--- src/rtl/lc3b_types.sv ---
// Shared LC-3b types: address word, cache-line vector and the memory arbiter
// state/grant encodings.
package lc3b_types;

   typedef logic [15:0] lc3b_word;

   localparam int unsigned LC3B_LINE_WIDTH = 128;
   typedef logic [LC3B_LINE_WIDTH-1:0] lc3b_line;

   typedef enum logic [1:0] {
      IDLE    = 2'd0,
      SERVE_I = 2'd1,
      SERVE_D = 2'd2
   } arb_state_e;

   typedef enum logic {
      GRANT_I = 1'b0,
      GRANT_D = 1'b1
   } arb_grant_e;

endpackage

--- src/rtl/mem_arbiter.sv ---
// Two-port (instruction/data cache) arbiter in front of a single physical
// memory; round-robin on ties, one transaction in flight at a time.
module mem_arbiter
   import lc3b_types::*;
#(
   parameter int unsigned LINE_WIDTH = LC3B_LINE_WIDTH
) (
   input  logic                  clk,
   input  logic                  rst_n,

   input  logic                  i_read,
   input  lc3b_word              i_address,
   output logic [LINE_WIDTH-1:0] i_rdata,
   output logic                  i_resp,

   input  logic                  d_read,
   input  logic                  d_write,
   input  lc3b_word              d_address,
   input  logic [LINE_WIDTH-1:0] d_wdata,
   output logic [LINE_WIDTH-1:0] d_rdata,
   output logic                  d_resp,

   output logic                  pmem_read,
   output logic                  pmem_write,
   output lc3b_word              pmem_address,
   output logic [LINE_WIDTH-1:0] pmem_wdata,
   input  logic [LINE_WIDTH-1:0] pmem_rdata,
   input  logic                  pmem_resp
);

   arb_state_e            state, next_state;
   arb_grant_e            last_grant, next_grant;
   logic                  grant_i, grant_d;
   logic                  i_req, d_req;
   lc3b_word              addr_q;
   logic                  write_q;
   logic [LINE_WIDTH-1:0] wdata_q;

   assign i_req = i_read;
   assign d_req = d_read | d_write;

   always_ff @(posedge clk or negedge rst_n) begin
      if (!rst_n) begin
         state      <= IDLE;
         last_grant <= GRANT_I;
      end else begin
         state      <= next_state;
         last_grant <= next_grant;
      end
   end

   // Grants are only issued from IDLE, which forces an idle cycle between
   // transactions so a requester that drops after its resp is never re-served.
   always_comb begin
      next_state = state;
      next_grant = last_grant;
      grant_i    = 1'b0;
      grant_d    = 1'b0;
      case (state)
         IDLE: begin
            if (i_req && d_req) begin
               if (last_grant == GRANT_I) grant_d = 1'b1;
               else                       grant_i = 1'b1;
            end else if (i_req) begin
               grant_i = 1'b1;
            end else if (d_req) begin
               grant_d = 1'b1;
            end
            if (grant_i) begin
               next_state = SERVE_I;
               next_grant = GRANT_I;
            end else if (grant_d) begin
               next_state = SERVE_D;
               next_grant = GRANT_D;
            end
         end
         SERVE_I, SERVE_D: begin
            if (pmem_resp) next_state = IDLE;
         end
         default: next_state = IDLE;
      endcase
   end

   // The transaction is frozen at grant time; requester changes while it is
   // in flight have no effect. A simultaneous read+write is a write.
   always_ff @(posedge clk or negedge rst_n) begin
      if (!rst_n) begin
         addr_q  <= '0;
         write_q <= 1'b0;
         wdata_q <= '0;
      end else if (grant_i) begin
         addr_q  <= i_address;
         write_q <= 1'b0;
      end else if (grant_d) begin
         addr_q  <= d_address;
         write_q <= d_write;
         if (d_write) wdata_q <= d_wdata;
      end
   end

   assign pmem_read    = (state != IDLE) && !write_q;
   assign pmem_write   = (state != IDLE) &&  write_q;
   assign pmem_address = addr_q;
   assign pmem_wdata   = wdata_q;

   assign i_resp  = (state == SERVE_I) && pmem_resp;
   assign d_resp  = (state == SERVE_D) && pmem_resp;
   assign i_rdata = i_resp ? pmem_rdata : '0;
   assign d_rdata = d_resp ? pmem_rdata : '0;

endmodule

--- config.mk ---
export PLATFORM = asap7
export DESIGN_NAME = mem_arbiter
export DESIGN_NICKNAME = d
export VERILOG_FILES = /design/src/rtl/lc3b_types.sv /design/src/rtl/mem_arbiter.sv
export SDC_FILE = /design/constraint.sdc
export NUM_CORES = 1
export LEC_CHECK = 0
export BUFFER_PORTS_ARGS = -buffer_cell BUFx2_ASAP7_75t_R
export CAP_MARGIN = 20
export CORE_AREA = 1.2 1.2 22.6 22.8
export CORNER = TC
export DETAILED_ROUTE_END_ITERATION = 10
export DIE_AREA = 0 0 23.8 24
export PLACE_DENSITY = 0.68
export SLEW_MARGIN = 20
export SYNTH_ARGS = -nofsm -noshare
export SYNTH_HDL_FRONTEND = slang
export SYNTH_SLANG_ARGS = --single-unit
--- constraint.sdc ---
# times in ps, capacitances in fF
create_clock -name clk -period 330 [get_ports clk]
set_input_delay 16.5 -clock clk [delete_from_list [all_inputs] [get_ports clk]]
set_output_delay 16.5 -clock clk [all_outputs]
set_load 2 [all_outputs]
Word level (Yosys, flattened, before mapping) --
Index checks and enable logic that the tools add are counted.
Word-level totals: register bits after elaboration 148, latch bits 0, bits in writable memories 0, bits in read-only memories 0, input port bits 294, word-level logic and storage cells 48, memories 0
Operators by class: add/subtract/negate cells 0, multiply operators 0, divide/modulo/power cells 0, $lt $le $gt $ge 0, eq/ne operators 4, shift operators 0, muxes and demuxes 23, bitwise logic cells 2, reductions and logical operators 14
Operators by type and width (number):
- $mux W128 | 2
- $mux W16 | 2
- $mux W1 | 15
- $mux W2 | 3
- $reduce_bool A2 Y1 | 3
- $logic_and A1 B1 Y1 | 5
- $pmux W2 S2 | 1
- $reduce_and A2 Y1 | 2
- $ne A3 B3 Y1 const B | 1
- $reduce_and A3 Y1 | 1
- $eq A2 B1 Y1 const B | 1
- $eq A2 B2 Y1 const B | 1
- $logic_not A2 Y1 | 1
- $ne A2 B2 Y1 const B | 1
- $reduce_or A2 Y1 | 1
- $logic_not A1 Y1 | 1
- $not A1 Y1 | 1
- $or A1 B1 Y1 | 1

Depth between registers and ports, before layout --
Gate-level depths: netlist of run 1.
depth after elaboration 8, gate-level depth with buffers 7, mapped depth without buffers 4

Worst setup path before layout of run 1 --
Ideal clock, no wire load.
path type register to register, start reg state[1], end reg wdata_q[0], in the netlist pmem_wdata[0], arrival 233.2 ps, data required time 311.2 ps, path slack 78.0 ps, cell stages (with the launch flop) 8, path buffers 3, period minus slack after synthesis 252.0 ps, cells stage by stage DFFASRHQNx1 > AND2x4 > OA211x2 > BUFx6f > BUFx12f > BUFx12f > NOR2x1 > AO21x2
Between the ends: longest elaborated chain between the ends 4, elaborated cells on any way between the ends 5, classes of those cells 2 x mux; 1 x bitwise; 2 x reduce/logical
Ends and longest elaborated chain:
- from (decl) | RTL line mem_arbiter.sv:31 | arb_state_e state, next_state;
- from (signal assigned) | RTL line mem_arbiter.sv:47 | state <= next_state;
- $logic_not A2 Y1 * | RTL line mem_arbiter.sv:59 | case (state)
- $mux W1 | RTL line mem_arbiter.sv:59
- $not A1 Y1 (no source line)
- $reduce_and A3 Y1 (no source line) *
- to (signal assigned) | RTL line mem_arbiter.sv:97 | if (d_write) wdata_q <= d_wdata;
- to (decl) | RTL line mem_arbiter.sv:37 | logic [LINE_WIDTH-1:0] wdata_q;
Mark *: on every way between the ends. The rest lies on a longest branch, timed or not. A chain may end at the register's enable or synchronous reset.

Final worst setup path of run 1 --
start reg state[1], end reg wdata_q[71], in the netlist pmem_wdata[71]
The elaborated chain is that of the path after synthesis.

==> results_dict.tcl, run 1 <==
set metrics [dict create \
    status "finished with violations" \
    violations "negative setup slack" \
    grt_pass1_vias 13200 \
    worst_path_max_delay_cell "DFFASRHQNx1" \
    clk_pin_slew_worst_paths_ps 13 \
    io_pins 698 \
    die_area_sq_um 571 \
    wl_per_cell_microns 2.53 \
    synth.distinct_cells 20 \
    grt_use_total_pct 12.0 \
    core_sq_um 455 \
    start_kind "register" \
    die_h_microns 24 \
    final_cells 2402 \
    grt_overflow 0 \
    synth_comb_area_leader "simple AND/OR/NAND/NOR gates" \
    cpLargestDelayFamily "buffers and inverters" \
    via_per_inst 5.83 \
    finClkSkew_ps 5.54 \
    fin_crit_ps 332 \
    internal_power_mw 2.59 \
    syn_avg_cell_area_sq_um 0.131 \
    cp.buffers_inverters 3 \
    cp.required_ps 394 \
    p_switching_mw 1.56 \
    cts-root-buf "BUFx8" \
    hpwl_microns 4740 \
    drc_errors 0 \
    synth_warnings 1 \
    vias 14000 \
    final_nets 2525 \
    synthSimpleGateAreaFrac_pct 29.4 \
    slew_viol_final 0 \
    placed_area_sq_um 181 \
    p_leak_nw 199 \
    netlist_area_sq_um 123 \
    rsz0062_at_grt "true" \
    routed_wl_microns 6080 \
    utilization_pct 49.3 \
    synth-seq-cells 148 \
    tightest_slew_ps 155 \
    p_sw_share_pct 37.6 \
    p_clk_share_pct 15.7 \
    worst_slew_margin_rel_pct 51.5 \
    placed_cells 1900 \
    pwr_density_cell_nw_per_um2 18500 \
    cts_buffers 17 \
    min_period_over_period_pct 101 \
    fmax_ghz 3.01 \
    clockBufferDepth 2 \
    seq_power_share_pct 26.8 \
    p_comb_share_pct 57.5 \
    synthToLayoutAreaGrowth_pct 82.0 \
    synth_fa_ha_area_share_pct 0 \
    critPathMaxStageDelay_ps 60 \
    synth_xor_area_share_pct 0 \
    synth-compound-area-share_pct 13.6 \
    ys_seq_area_share_pct 45.5 \
    dr.pass1.iters 5 \
    layout_setup_ws_ps -2.19 \
    cp-end-kind "register" \
    htreeDepth 4 \
    hold_viol 0 \
    ir_drop_mv 8.27 \
    final_common_cell "BUFx2" \
    io_buffers 697 \
    clock_latency_ps 77 \
    grt_pass1_wl_microns 8260 \
    arrival_ps 396 \
    synthCells 940 \
    crit_chain "BUFx3 -> AND2x4 -> OA211x2 -> BUFx24 -> NOR2x1 -> AO21x2 -> BUFx2" \
    stdcell_area_sq_um 224 \
    finalSetupViolCount 3 \
    drt_iter0_markers 209 \
    grt_max_degree 88 \
    die_x_microns 23.8 \
    cap_violations 0 \
    ant_nets 0 \
    cts_tree "built" \
    cp_max_fo 76 \
    fillers 2012 \
    globalplace.congestion 0.734 \
    drive_gt1_share_pct 71.8 \
    dp_slack_ps 48.4 \
    diodes 0 \
    hp-class "primary input to register" \
    final_cell_mix "1158 x BUFx2, 257 x AND2x2, 149 x INVx1, 148 x DFFASRHQNx1, 148 x TIEHIx1" \
    clkSinkCount 148 \
    initial_core_util_pct 27.1 \
    rows 79 \
    critPathKind "register to register" \
]
## logic make-up after synthesis
family                 Yosys count
other                            1
and+or+nand+nor                414
DFF                            148
AOI/OAI and AO/OA              165
buffers and inverters          212
## per-layer routing
layer / vias to the layer above / track usage (%) / wire length, microns
M1: 5243 / - / -
M2: 7022 / 19.2 / 1610
M3: 1254 / 20.2 / 2440
M4: 478 / 10.7 / 1170
M5: 4 / 10.3 / 842
M6: 4 / 0.357 / 18
M7: - / 0 / 0
## worst paths after layout
| kind | cells after the start | slack, ps | endpoint | from |
|---|---|---|---|---|
| hold / removal | 4 | 3 | pmem_address[10] | d_address[10] |
| max in group asynchronous | 7 | 204 | pmem_wdata[106] | rst_n |
| setup reg to reg | 7 | -2 | pmem_wdata[71] | state[1] |
| hold reg to reg | 2 | 81 | write_q | write_q |
| setup / recovery | 7 | -2 | pmem_wdata[71] | state[1] |
| min in group asynchronous | 5 | 12 | pmem_address[12] | rst_n |
## Yosys cell counts
master	count	area, sq um
AND2x2	257	22.5
INVx1	150	6.56
DFFASRHQNx1	148	56.1
NOR2x1	130	11.4
AO21x2	102	10.4
AO21x1	44	3.85
BUFx2	32	2.33
OR2x2	19	1.66
BUFx3	15	1.31
BUFx12f	14	3.67
AO22x1	8	1.05
AO22x2	8	1.17
AND3x1	5	0.437
OA211x2	2	0.233
AND2x4	1	0.146
BUFx6f	1	0.146
NAND2x1	1	0.0875
OAI21x1	1	0.117
OR3x1	1	0.0875
TIEHIx1	1	0.0437
## registers in the layout, indices dropped and copies added (netlist names)
| register | cells |
|---|---|
| state | 2 |
| pmem_address | 16 |
| write_q | 1 |
| pmem_wdata | 128 |
| last_grant | 1 |
## worst register-to-register path, delay by kind of cell, from the launching register on
family | cells | stage delay, ps
AO/OA/AOI/OAI | 2 | 74
buffers and inverters | 3 | 86
flip-flops | 1 | 60
AND/OR/NAND/NOR | 2 | 100
## what timing repair did
action / CTS / global route
setup buffers: 0 / 4
endpoints found under the hold margin: 205 / 28
hold buffers: 389 / 73
cloned: 0 / 2
gates resized for setup: 3 / 9
pin swaps: 0 / 1
setup endpoints to repair: 248 / 233
## power groups by stage
stage	Sequential, mW	Clock [mW]	Combinational (mW)
3_5_place_dp	1.11	0	1.94
2_1_floorplan	1.08	0	1.36
6_report	1.11	0.653	2.38
5_1_grt	1.12	0.676	2.48
4_1_cts	1.10	0.657	2.28
3_3_place_gp	1.11	0	1.92
## cell type report
type,instances,area (sq um),share of cell area [%]
timing repair buffer,1186,89.4,39.8
sequential,148,56.1,25.0
multi-input combinational,580,53.5,23.8
inverter,150,6.58,2.93
tie,148,6.47,2.88
clock buffer,18,5.48,2.44
tap,158,4.61,2.05
clock inverter,14,2.26,1.01
## metrics by stage
step                TNS (ps)  total power [mW]  hold WS, ps
CTS                     -937              4.04        -24.6
global route           -31.1              4.28        0.661
detailed placement         0              3.04         41.5
global placement           0              3.03         41.0
floorplan                  0              2.45        -4.66
finish                 -4.75              4.15         3.26
(Power assumes the default switching activity.)
==> run 2, diff against run 1 <==
- BUFFER_PORTS_ARGS: -buffer_cell BUFx2_ASAP7_75t_R -> -buffer_cell BUFx4_ASAP7_75t_R
- MAX_ROUTING_LAYER: default -> M5
==> run 2 against run 1 <==
The run still ends with negative setup slack unresolved. Clock power is 3.5% higher. Via count is 2.4% lower. Sequential share of layout area is 1.7 points lower. Design area is 7.4% higher. Largest cell class unchanged. Largest power group unchanged.
==> results_dict.tcl, run 2 (synthesis results as in run 1) <==
set metrics [dict create \
    io_buffers 697 \
    pwr_density_cell_nw_per_um2 18100 \
    worst_slew_margin_rel_pct 56.1 \
    tightest_slew_ps 140 \
    wl_m4_microns 943 \
    finClkSkew_ps 4.55 \
    grt_pass1_vias 13200 \
    wl_m3_microns 2640 \
    diodes 0 \
    via_per_inst 5.83 \
    clock_latency_ps 77 \
    routed_wl_microns 6110 \
    htreeDepth 4 \
    grt_overflow 0 \
    cts-root-buf "BUFx8" \
    largest_reg_flops 128 \
    cp-end-kind "output port" \
    placed_area_sq_um 201 \
    clk_pin_slew_worst_paths_ps 13 \
    final_common_cell "BUFx4" \
    die_x_microns 23.8 \
    drt-m2-wl_microns 1890 \
    cp.required_ps 314 \
    rows 79 \
    holdWs_ps 3.71 \
    ir_drop_mv 8.29 \
    holdPathEnd "pmem_wdata[106]" \
    finalSetupViolCount 38 \
    drive_gt1_share_pct 71.0 \
    cpLargestDelayFamily "buffers and inverters" \
    reg2reg_from "state[0]" \
    grt_pass1_wl_microns 8460 \
    hp-class "primary input to register" \
    critPathKind "register to output port" \
    start_kind "register" \
    p_leak_nw 242 \
    worst_path_max_delay_cell "DFFASRHQNx1" \
    hold_viol 0 \
    fmax_ghz 2.95 \
    slew_viol_final 0 \
    final_nets 2467 \
    hp-start "d_wdata[106]" \
    drc_errors 0 \
    power_mw 4.35 \
    status "finished with violations" \
    placed_cells 1902 \
    stdcell_area_sq_um 241 \
    rr_endpoint "pmem_wdata[64]" \
    arrival_ps 322 \
    cts_tree "built" \
    utilization_pct 53.0 \
    final_cell_mix "694 x BUFx4, 398 x BUFx2, 252 x AND2x2, 150 x INVx1" \
    final_cells 2344 \
    cp.buffers_inverters 4 \
    core_sq_um 455 \
    regToRegSetupSlack_ps -0.5 \
    clockBufferDepth 2 \
    critPathMaxStageDelay_ps 65 \
    synthToLayoutAreaGrowth_pct 95.6 \
    globalplace.congestion 0.760 \
    layout_setup_ws_ps -8.78 \
    dr.pass1.iters 4 \
    cap_violations 0 \
    die_area_sq_um 571 \
    wl_per_cell_microns 2.61 \
    grt_use_total_pct 16.0 \
    fin_crit_ps 339 \
    hold_path_depth 4 \
    ant_nets 0 \
    dp_slack_ps 49.4 \
    cts_buffers 17 \
    die_h_microns 24 \
    hpwl_microns 4930 \
    vias 13700 \
    io_pins 698 \
    drt_iter0_markers 252 \
    clkSinkCount 148 \
    rsz0062_at_grt "true" \
    crit_chain "INVx1 -> AND3x1 -> BUFx6f -> BUFx12f -> AND2x2 -> BUFx4" \
    cp_max_fo 48 \
    finalSetupTns_ps -142 \
    rr_worst_depth 9 \
    grt_max_degree 77 \
    min_period_over_period_pct 103 \
    initial_core_util_pct 27.1 \
    violations "negative setup slack" \
]
-- run 2: worst reg2reg max path, stage delays in order, from the launching register on --
cell         delay, ps
DFFASRHQNx1         65
BUFx3               26
BUFx6f              17
AND2x4              22
OA211x2             59
BUFx3               39
BUFx16f             29
NOR2x1              21
AO21x2              18
BUFx2               18
-- run 2: worst max-delay path by stage --
stage	startpoint	end	slack (ps)	cells after the start
after floorplan	state[1]	pmem_wdata[0]	78	7
after global routing	state[0]	i_rdata[22]	-12	6
after CTS	state[0]	i_rdata[80]	-3	6
after detailed placement	state[1]	pmem_wdata[87]	49	5
after global placement	state[1]	pmem_wdata[25]	52	5
final	state[0]	i_rdata[22]	-9	6
-- run 2: where the power goes --
group	leakage [nW]	switching, mW	internal (mW)
logic	206	1.06	1.51
registers	25.4	0.195	0.913
clock network	11.0	0.273	0.402
-- run 2: layout make-up --
cell class / instances / area [sq um]
timing repair buffer: 1129 / 106
multi-input combinational: 579 / 53.6
fill: 2090 / 214
tie: 148 / 6.47
sequential: 148 / 56.1
clock buffer: 20 / 5.89
tap: 158 / 4.61
clock inverter: 12 / 2.19
inverter: 150 / 6.56
-- run 2: timing repair --
item,in CTS,in global routing
pin swaps,0,7
hold buffers,376,24
setup buffers,1,6
gates cloned,0,3
hold endpoints to repair,208,24
setup endpoints to repair,230,186
-- run 2: per-layer routing --
| layer | up-vias | track usage (%) | share of wire (%) |
|---|---|---|---|
| M4 | 449 | 7.91 | 15 |
| M7 | - | - | 0 |
| M6 | 0 | - | 0 |
| M5 | 0 | 7.81 | 10 |
| M3 | 1225 | 22.5 | 43 |
| M2 | 6870 | 22.8 | 31 |
| M1 | 5125 | - | - |
